### config.mk
export PLATFORM = ihp-sg13g2
export DESIGN_NAME = rr_arbiter_4
export DESIGN_NICKNAME = d
export VERILOG_FILES = /design/src/rtl/rr_arbiter_4.sv
export SDC_FILE = /design/constraint.sdc
export NUM_CORES = 1
export LEC_CHECK = 0
export BUFFER_PORTS_ARGS = -buffer_cell sg13g2_buf_2
export CORE_UTILIZATION = 35
export CTS_CLUSTER_SIZE = 5
export DETAILED_ROUTE_END_ITERATION = 10
export GPL_TIMING_DRIVEN = 0
export HOLD_SLACK_MARGIN = 0.02
export PLACE_DENSITY = 0.65
export SYNTH_ARGS = -nofsm -noshare
export SYNTH_HDL_FRONTEND = slang
export SYNTH_SLANG_ARGS = --single-unit
### constraint.sdc
create_clock -name clk -period 2.5 [get_ports clk]
set_clock_uncertainty 0.1 [all_clocks]
set_input_delay 0 -clock clk [delete_from_list [all_inputs] [get_ports clk]]
set_output_delay 0 -clock clk [all_outputs]
set_load 0.005 [all_outputs]
### src/rtl/rr_arbiter_4.sv
// Four-requester round-robin arbiter with a bounded hold time per grant.
// A holder keeps the resource until it drops its request or has held it for
// MAX_HOLD consecutive cycles. On release, the next holder is chosen by a circular
// scan that starts just after the previous holder.
module rr_arbiter_4 #(
   parameter int unsigned MAX_HOLD = 8,
   parameter int unsigned CW       = 4
) (
   input  logic       clk,
   input  logic       rst_n,
   input  logic [3:0] req_i,
   output logic [3:0] grant_o,
   output logic [1:0] grant_idx_o,
   output logic       grant_valid_o
);

   typedef enum logic [0:0] {StIdle, StGrant} state_e;

   state_e        state_q, state_d;
   logic [1:0]    grant_idx_q, grant_idx_d;
   logic [1:0]    last_idx_q, last_idx_d;
   logic [CW-1:0] hold_cnt_q, hold_cnt_d;

   // Circular scan from base+1 through base. The loop runs from the farthest offset
   // down to the nearest, so the nearest requester is written last and wins.
   // An offset of 4 wraps to base itself.
   function automatic logic [1:0] pick(input logic [3:0] r, input logic [1:0] base);
      logic [1:0] sel;
      logic [1:0] cand;
      sel = base;
      for (int k = 4; k >= 1; k--) begin
         cand = base + 2'(k);
         if (r[cand]) sel = cand;
      end
      return sel;
   endfunction

   // Next-state logic: start a grant, keep it, or release and re-arbitrate.
   always_comb begin
      state_d     = state_q;
      grant_idx_d = grant_idx_q;
      last_idx_d  = last_idx_q;
      hold_cnt_d  = hold_cnt_q;
      unique case (state_q)
         StIdle: begin
            if (req_i != 4'b0000) begin
               grant_idx_d = pick(req_i, last_idx_q);
               hold_cnt_d  = CW'(1);
               state_d     = StGrant;
            end
         end
         StGrant: begin
            if (req_i[grant_idx_q] && (hold_cnt_q < CW'(MAX_HOLD))) begin
               hold_cnt_d = hold_cnt_q + CW'(1);
            end else begin
               // Release: the current holder becomes the scan origin.
               last_idx_d = grant_idx_q;
               if (req_i != 4'b0000) begin
                  grant_idx_d = pick(req_i, grant_idx_q);
                  hold_cnt_d  = CW'(1);
               end else begin
                  hold_cnt_d = '0;
                  state_d    = StIdle;
               end
            end
         end
         default: state_d = StIdle;
      endcase
   end

   // State registers; last_idx resets to 3 so requester 0 is scanned first.
   always_ff @(posedge clk or negedge rst_n) begin
      if (!rst_n) begin
         state_q     <= StIdle;
         grant_idx_q <= 2'b00;
         last_idx_q  <= 2'b11;
         hold_cnt_q  <= '0;
      end else begin
         state_q     <= state_d;
         grant_idx_q <= grant_idx_d;
         last_idx_q  <= last_idx_d;
         hold_cnt_q  <= hold_cnt_d;
      end
   end

   // Outputs: 2-to-4 decode of the holder index, gated by the grant state.
   always_comb begin
      grant_valid_o = (state_q == StGrant);
      grant_idx_o   = grant_idx_q;
      grant_o       = 4'b0000;
      if (grant_valid_o) begin
         unique case (grant_idx_q)
            2'd0: grant_o = 4'b0001;
            2'd1: grant_o = 4'b0010;
            2'd2: grant_o = 4'b0100;
            2'd3: grant_o = 4'b1000;
            default: grant_o = 4'b0000;
         endcase
      end
   end

endmodule
==> results of run 1 <==
-- registers in the layout, summed over array words and instances (netlist names) --
name	count
grant_idx_o	2
last_idx_q	2
grant_valid_o	1
hold_cnt_q	4
-- tightest hold or removal path: stages --
cell and delay [ps]:
buf_8 50, buf_1 160, nor4_2 110, inv_1 60
-- logic make-up after synthesis --
group | count (synthesis) | share of synthesized area
flip-flops | 9 | 0.309
multiplexers | 6 | 0.104
AO/OA/AOI/OAI | 22 | 0.153
AND/OR/NAND/NOR | 42 | 0.295
buffers and inverters | 16 | 0.139
-- per-stage QoR --
stage | cell area, µm² | worst slack [ps]
finish | 1640 | 1070
global route | 1640 | 971
CTS | 1640 | 1060
detailed placement | 1590 | 1070
global placement | 1530 | 1290
floorplan | 1430 | 1360
-- final cells by class --
type,count,share of cell area
multi-input combinational,70,0.480
sequential,9,0.269
timing repair buffer,21,0.111
buffer,8,0.0940
inverter,8,0.0265
clock buffer,3,0.0166
clock inverter,1,0.00332
-- final timing paths --
kind	slack, ps	to	cells past startpoint
worst max-delay path	1070	grant_idx_o[0]	7
worst min-delay path	200	grant_valid_o	4
worst max register to register	1070	grant_idx_o[0]	7
worst min register to register	210	hold_cnt_q[3]	2
max in group asynchronous	1740	hold_cnt_q[2]	3
min in group asynchronous	280	hold_cnt_q[3]	2
-- synthesized netlist by cell type --
cell type | count | share of area
a21o_1 | 1 | 0.0089
a21oi_1 | 9 | 0.057
a221oi_1 | 2 | 0.020
a22oi_1 | 2 | 0.015
and2_1 | 4 | 0.025
and3_1 | 1 | 0.0089
and4_1 | 2 | 0.020
buf_16 | 1 | 0.032
buf_2 | 2 | 0.013
buf_4 | 3 | 0.031
buf_8 | 2 | 0.033
dfrbpq_1 | 9 | 0.31
inv_1 | 8 | 0.031
mux2_1 | 4 | 0.051
mux4_1 | 2 | 0.053
nand2_1 | 5 | 0.025
nand2_2 | 1 | 0.0076
nand2b_1 | 2 | 0.013
nand3_1 | 2 | 0.013
nand4_1 | 4 | 0.031
nor2_1 | 6 | 0.031
nor2b_1 | 5 | 0.032
nor3_1 | 4 | 0.025
nor3_2 | 1 | 0.011
nor4_2 | 2 | 0.031
o21ai_1 | 8 | 0.051
or2_1 | 2 | 0.013
or3_1 | 1 | 0.0089
-- per-layer routing --
| layer | track usage | share of wire |
|---|---|---|
| Metal5 | 0 | 0 |
| Metal4 | 0.00103 | 0.012 |
| Metal3 | 0.0621 | 0.45 |
| Metal2 | 0.107 | 0.53 |
-- power groups by stage --
stage	registers, mW	logic (mW)	clock network, mW
floorplan	0.304	0.309	0
global placement	0.314	0.380	0
CTS	0.314	0.402	0.0569
global route	0.321	0.444	0.0638
detailed placement	0.316	0.403	0
finish	0.313	0.400	0.0562
-- layout by cell type, fill, tap and decap left out, drive strengths merged --
cell type    netlist  routed
nor3               5       5
and3               1       1
a221oi             2       2
nand2              6       6
nor2               6       6
mux4               2       2
nor2b              5       5
nand2b             2       2
inv                8       9
nor4               2       2
or3                1       1
a21oi              9       9
buf                8      31
nand3              2       2
and4               2       2
nand4              4       4
o21ai              8       8
dfrbpq             9       9
and2               4       4
a21o               1       1
dlygate4sd3        0       1
a22oi              2       2
or2                2       2
mux2               4       4
-- timing repair --
action / in CTS / in global routing
hold buffers: 1 / 0
endpoints found under the hold margin: 1 / 0
setup endpoints to repair: 0 / 0
==> results.md, run 1 <==
* Max stage delay on crit path at 240 ps
* # setup viols final at 0
* Clock root buffer: buf_2
* Vias post-DR at 731
* Initial DRC Count at 34
* Sequential Power Share at 0.407
* Switch share at 0.318
* Wl on Metal2 at 1370 µm
* Hold path startpoint: req_i[0]
* Mapped cell area at 0.00143 mm²
* Vias per cell at 6.09
* Clock share of power at 0.073
* Worst setup startpoint: grant_idx_o[0]
* Critical path fanouts, max at 8
* Routed len/inst at 21.4 µm
* Area of the multi-input gates at 787 µm²
* Clk sinks at 9
* Peak supply drop at 4.94 mV
* Net switching power at 244 µW
* Fillers at 248
* Delay-heaviest family, CP: multiplexers
* Placed Cells at 115
* Register area share after synthesis at 0.309
* Max-fanout violation count at 0
* DR DRC count at 0
* GR Overflow Total at 0
* Initial Util at 0.372
* DR WL Metal4 at 31 µm
* WP buf/inv at 2
* Combinational power share at 0.520
* Layout Nets at 127
* #FFs+latches synth at 9
* Pin count of the biggest net entering global routing at 9
* MaxCap Viol Count at 0
* Row cnt at 16
* Final hold vios at 0
* Clock transition at path regs at 50 ps
* Antenna Cells at 0
* Cells after Synth at 95
* Antenna-violating nets left at 0
* Required time of the worst setup path at 2450 ps
* Die Height at 98.8 µm
* Drt first pass iters at 4
* Die extent in x at 98.8 µm
* Critical Path Sink Type: flop
* CP Launch Type: flop
* Area Growth Syn to Fin at 15.0%
* Layout cell share with drive strength beyond 1 at 0.217
* Tap cells at 0
* Setup bufs post-CTS at 0
* GP Congestion at 0.493
* Rel. slew slack at 0.912
* Vias in the first global route at 741
* Clock latency on the worst-skew pair at 160 ps
* WL final at 2570 µm
* CTS resizes at 0
* Setup TNS at 0 ps
* Overall Global Routing Usage at 0.0410
* Synth Net Count at 101
* R2R Path Start: grant_idx_o[0]
* Antenna violations before repair at 0
* Post-synthesis average cell area at 15.0 µm²
* Final non-filler cell total at 120
* Total CTS buffers at 3
* CTS tree: done
* H-tree Lvls at 1
* Core area at 0.00383 mm²
* Post-synthesis cell type count at 28
* Register area at 441 µm²
* Synth warn at 1
* Crit path kind: reg2reg
* Post-detail-place hpwl at 2060 µm
* WP data arrival at 1380 ps
* Critical path's slowest cell: dfrbpq_1
* Clock Tree Buf Depth at 2
* I/O Buffers at 11
* WHS at 195 ps
* Worst path cell trace: buf_16, buf_1, mux2_1, nand4_1, nand2_2, nor4_2, mux2_1
* Number of I/O pins at 13
* Cell internal pwr at 524 µW
* Metal3 wire len at 1170 µm
* RSZ-0062 raised after global routing: no
* Util after Layout at 0.428
* First-pass GRT wire length at 4410 µm
* Worst-margin pin slew at 222 ps
* Final worst path period share at 0.572
* CP most frequent cell: mux2_1
* Hold Crit Class: in2reg
* Status: complete, no violations
* Pwr dens at 469 mW/mm²
* Design Power at 768 µW
* Fmax at 699 MHz
* Lkg Pwr at 144 nW
* Die footprint at 0.00977 mm²
* Final slew viol count at 0
* Post-layout min period at 1430 ps
Note: power is estimated with default switching activity, not from simulation.
==> run 2: changes to the inputs <==
- PLACE_DENSITY: 0.65 -> 0.67
- clock period: 2.5 -> 1.3 ns (I/O delays scaled with it)
==> results.md, run 2 (synthesis results as in run 1) <==
* Die extent in x at 98.8 µm (unchanged)
* I/O Buffers at 11 (unchanged)
* Rel. slew slack at 0.903 (-0.00904)
* Required time of the worst setup path at 1240 ps (-1210 ps)
* Largest reg by FF count: hold_cnt_q
* Number of cells on the worst reg-to-reg path at 7 (unchanged)
* Final hold vios at 0 (unchanged)
* Register area at 445 µm² (+0.82%)
* Routed len/inst at 22.4 µm (+4.4%)
* WL final at 2800 µm (+8.7%)
* WHS at 207 ps (+12.2 ps)
* Clk sinks at 9 (unchanged)
* Crit path kind: reg2reg
* Critical path fanouts, max at 8 (unchanged)
* Hold Crit Depth at 2 (-2)
* Critical Path Sink Type: flop
* Die footprint at 0.00977 mm² (unchanged)
* Commonest non-fill, non-tap cell in the layout: buf_2
* DR DRC count at 0 (unchanged)
* Tap cells at 0 (unchanged)
* # setup viols final at 0 (unchanged)
* Drt first pass iters at 4 (unchanged)
* Number of flip-flops in the largest register at 4 (unchanged)
* Antenna violations before repair at 0 (unchanged)
* CTS tree: done
* MaxCap Viol Count at 0 (unchanged)
* Clock root buffer: buf_2
* Vias per cell at 6.11 (+0.33%)
* Hold Crit Class: reg2reg
* Row cnt at 16 (unchanged)
* Post-layout min period at 1250 ps (-185 ps)
* Die Height at 98.8 µm (unchanged)
* Status: complete, no violations
* Initial Util at 0.372 (unchanged)
* H-tree Lvls at 1 (unchanged)
* GR Overflow Total at 0 (unchanged)
* Final slew viol count at 0 (unchanged)
* CP Launch Type: flop
* Layout cell share with drive strength beyond 1 at 0.272 (+0.0553)
* Area of the multi-input gates at 804 µm² (+2.1%)
* Hold path startpoint: hold_cnt_q[3]
* Core area at 0.00383 mm² (unchanged)
* Total CTS buffers at 3 (unchanged)
* Clock latency on the worst-skew pair at 160 ps (about the same)
* First-pass GRT wire length at 4310 µm (-2.4%)
* Setup TNS at 0 ps (unchanged)
* Pwr dens at 906 mW/mm² (+93%)
* Fillers at 250 (+0.81%)
* Worst-margin pin slew at 244 ps (+22.7 ps)
* Final worst path period share at 0.958 (+0.386)
* Number of I/O pins at 13 (unchanged)
* Antenna-violating nets left at 0 (unchanged)
* Overall Global Routing Usage at 0.0400 (-0.000993)
* Post-detail-place hpwl at 1980 µm (-3.8%)
* Antenna Cells at 0 (unchanged)
* Clock transition at path regs at 60 ps (about the same)
* Worst setup startpoint: grant_idx_o[1]
* Vias post-DR at 764 (+4.5%)
* Peak supply drop at 8.18 mV (+66%)
* Initial DRC Count at 47 (+38%)
* R2R Path Start: grant_idx_o[1]
* Pin count of the biggest net entering global routing at 9 (unchanged)
* Max-fanout violation count at 0 (unchanged)
* Vias in the first global route at 752 (+1.5%)
* Layout Nets at 132 (+3.9%)
* Lkg Pwr at 141 nW (-2.3%)
* GP Congestion at 0.465 (-5.7%)
* Most frequent cells in the layout: buf_2, buf_1, inv_1
* WP data arrival at 1190 ps (-190 ps)
* Clock Tree Buf Depth at 2 (unchanged)
* Fmax at 803 MHz (+15%)
* Area Growth Syn to Fin at 19.0%
run 2: worst max-delay path, cell delays in order (launching register included):
cell	delay, ps
dfrbpq_2	220
buf_2	100
buf_4	120
mux4_1	150
buf_1	80
nor3_2	140
nor4_2	80
mux2_1	140
run 2: routing by layer:
| layer | track usage | vias to the layer above | routed length (µm) |
|---|---|---|---|
| Metal5 | 0 | - | 3 |
| Metal4 | 0.000513 | 2 | 76 |
| Metal3 | 0.0629 | 15 | 1200 |
| Metal1 | - | 405 | - |
| Metal2 | 0.102 | 342 | 1520 |
run 2: per-stage QoR:
| step | total power [mW] | setup slack [ps] | area (µm²) | instances | util |
|---|---|---|---|---|---|
| global placement | 1.33 | 93.9 | 1530 | 106 | 0.398 |
| floorplan | 1.18 | 159 | 1430 | 95 | - |
| global route | 1.64 | -1.60 | 1700 | 125 | 0.443 |
| CTS | 1.52 | 6.25 | 1670 | 121 | 0.436 |
| finish | 1.54 | 54.2 | 1700 | 125 | 0.443 |
| detailed placement | 1.38 | -285 | 1590 | 115 | 0.415 |
run 2: final cells by class:
type / count / area share
clock inverter: 1 / 0.00321
sequential: 9 / 0.262
clock buffer: 3 / 0.0160
buffer: 7 / 0.0642
timing repair buffer: 27 / 0.155
multi-input combinational: 70 / 0.474
inverter: 8 / 0.0257
run 2: path summary, 6_finish.rpt:
check / endpoint / slack, ps
worst min register to register: hold_cnt_q[3] / 210
worst max-delay path: grant_idx_o[0] / 50
worst min-delay path: hold_cnt_q[3] / 210
min in group asynchronous: hold_cnt_q[3] / 280
worst max register to register: grant_idx_o[0] / 50
max in group asynchronous: last_idx_q[1] / 540
run 2: timing repair:
action / in CTS / in global routing
hold buffers: 1 / 0
resized for setup: 7 / 7
setup buffers: 1 / 5
pin swaps: 2 / 4
endpoints found under the hold margin: 1 / 0
endpoints found under the setup margin: 8 / 7
run 2: report_power, final:
| group | switching [mW] | internal (mW) | total (mW) |
|---|---|---|---|
| clock network | 0.0591 | 0.0481 | 0.107 |
| registers | 0.0886 | 0.522 | 0.611 |
| logic | 0.351 | 0.467 | 0.818 |
==> run 3: changes to the inputs <==
- PLACE_DENSITY: 0.67 -> 0.65
- SETUP_SLACK_MARGIN: not set -> 0.1
- clock period: 1.3 -> 1.6 ns (I/O delays scaled with it)
==> results.md, run 3 (synthesis results as in run 1) <==
* Status: complete, no violations
* Fmax at 736 MHz (-8.3%)
* Hold Crit Class: in2reg
* Die Height at 98.8 µm (unchanged)
* Number of I/O pins at 13 (unchanged)
* Row cnt at 16 (unchanged)
* CP Launch Type: flop
* GP Congestion at 0.493 (+6.0%)
* Crit path kind: reg2reg
* CTS tree: done
* Commonest non-fill, non-tap cell in the layout: buf_2
* Antenna violations before repair at 0 (unchanged)
* Sequential Power Share at 0.405 (+0.008)
* Initial Util at 0.372 (unchanged)
* Initial DRC Count at 34 (-28%)
* CP most frequent cell: mux2_1
* Overall Global Routing Usage at 0.0410 (+0.000993)
* Max stage delay on crit path at 240 ps (+20 ps)
* # setup viols final at 0 (unchanged)
* Net switching power at 381 µW (-24%)
* Hold Crit Depth at 4 (+2)
* Worst path cell trace: buf_16, buf_2, mux2_1, nand4_1, nand2_2, nor4_2, mux2_1
* Rel. slew slack at 0.913 (+0.0102)
* Worst-margin pin slew at 219 ps (-25.6 ps)
* Setup TNS at 0 ps (unchanged)
* Pin count of the biggest net entering global routing at 9 (unchanged)
* Clk sinks at 9 (unchanged)
* Area Growth Syn to Fin at 15.1%
* Post-layout min period at 1360 ps (+113 ps)
* Antenna-violating nets left at 0 (unchanged)
* First-pass GRT wire length at 4410 µm (+2.5%)
* Clock root buffer: buf_2
* Critical Path Sink Type: flop
* Area after DPL at 0.00159 mm² (unchanged)
* Placed Cells at 115 (unchanged)
* Layout Nets at 127 (-3.8%)
* Max-fanout violation count at 0 (unchanged)
* Number of cells on the worst reg-to-reg path at 7 (unchanged)
* Peak supply drop at 7.70 mV (-5.8%)
* DR DRC count at 0 (unchanged)
* I/O Buffers at 11 (unchanged)
* Clock transition at path regs at 50 ps (about the same)
* Final slew viol count at 0 (unchanged)
* Die footprint at 0.00977 mm² (unchanged)
* Most frequent cells in the layout: buf_2, inv_1, a21oi_1, dfrbpq_1
* Vias post-DR at 731 (-4.3%)
* Tap cells at 0 (unchanged)
* Design Area, Final at 0.00164 mm² (-3.2%)
* Drt first pass iters at 4 (unchanged)
* Final hold vios at 0 (unchanged)
* Die extent in x at 98.8 µm (unchanged)
* Vias in the first global route at 741 (-1.5%)
* Clock latency on the worst-skew pair at 160 ps (about the same)
* Reg-to-reg slack, setup at 240 ps (+190 ps)
* Total CTS buffers at 3 (unchanged)
* Final non-filler cell total at 120 (-4.0%)
* Number of flip-flops in the largest register at 4 (unchanged)
* WP data arrival at 1300 ps (+110 ps)
* Cell internal pwr at 821 µW (-21%)
* Clock Tree Buf Depth at 2 (unchanged)
* Required time of the worst setup path at 1550 ps (+310 ps)
* Routed len/inst at 21.5 µm (-3.8%)
* GR Overflow Total at 0 (unchanged)
* Layout cell share with drive strength beyond 1 at 0.225 (-0.0470)
* Critical path's slowest cell: dfrbpq_1
* Vias per cell at 6.09 (-0.33%)
* Lkg Pwr at 144 nW (+2.4%)
* Switch share at 0.317 (-0.00772)
* MaxCap Viol Count at 0 (unchanged)
* Final worst path period share at 0.849 (-0.109)
* Antenna Cells at 0 (unchanged)
* H-tree Lvls at 1 (unchanged)
* WL final at 2580 µm (-7.6%)
* Critical path fanouts, max at 8 (unchanged)
* Core area at 0.00383 mm² (unchanged)
* Pwr dens at 732 mW/mm² (-19%)
* RSZ-0062 raised after global routing: no
* Post-detail-place hpwl at 2060 µm (+4.0%)
* Setup bufs post-CTS at 0 (-1)
* Clock share of power at 0.073 (+0.003)
* Combinational power share at 0.522 (-0.011)
* Largest reg by FF count: hold_cnt_q
## run 3: worst max-delay path: cells and delay by family, from the launching register on
kind	cells	cell delay (ps)
muxes	2	370
and+or+nand+nor	3	320
DFF	1	240
buffers and inverters	2	220
## run 3: path summary, 6_finish.rpt
path,end,start
max,grant_idx_o[0],grant_idx_o[0]
min,grant_valid_o,req_i[0]
max reg2reg,grant_idx_o[0],grant_idx_o[0]
min reg2reg,hold_cnt_q[3],hold_cnt_q[3]
max in group asynchronous,hold_cnt_q[2],rst_n
min in group asynchronous,hold_cnt_q[3],rst_n
## run 3: power groups by stage
stage | clock (mW) | combinational [mW] | sequential (mW)
final | 0.0873 | 0.628 | 0.487
after global routing | 0.0996 | 0.696 | 0.502
after CTS | 0.0889 | 0.629 | 0.490
after detailed placement | 0 | 0.629 | 0.493
after global placement | 0 | 0.594 | 0.490
after floorplan | 0 | 0.483 | 0.475
## run 3: cell type report
type / count / area (µm²)
Buffer: 8 / 154
Multi-Input combinational cell: 70 / 787
Fill cell: 248 / 2190
Inverter: 8 / 43.5
Timing Repair Buffer: 21 / 183
Sequential cell: 9 / 441
Clock buffer: 3 / 27.2
Clock inverter: 1 / 5.44
## run 3: metrics by stage
step	utilization	hold WS, ps	total power [mW]	worst slack [ps]
finish	0.429	195	1.20	241
global route	0.429	236	1.30	112
CTS	0.428	196	1.21	159
detailed placement	0.415	78.1	1.12	172
global placement	0.398	139	1.08	393
floorplan	-	-2.99	0.958	459
## run 3: routing by layer
layer,GRT usage,routed length [µm],vias up
Metal3,0.0621,1120,17
Metal2,0.107,1390,319
Metal5,0,0,-
Metal4,0.00103,67,0
Metal1,-,-,395
## run 3: repair_timing
action                                  4_1_cts  5_1_grt
hold endpoints to repair                      1        0
hold buffers                                  1        0
endpoints found under the setup margin        0        2
resized for setup                             0        1
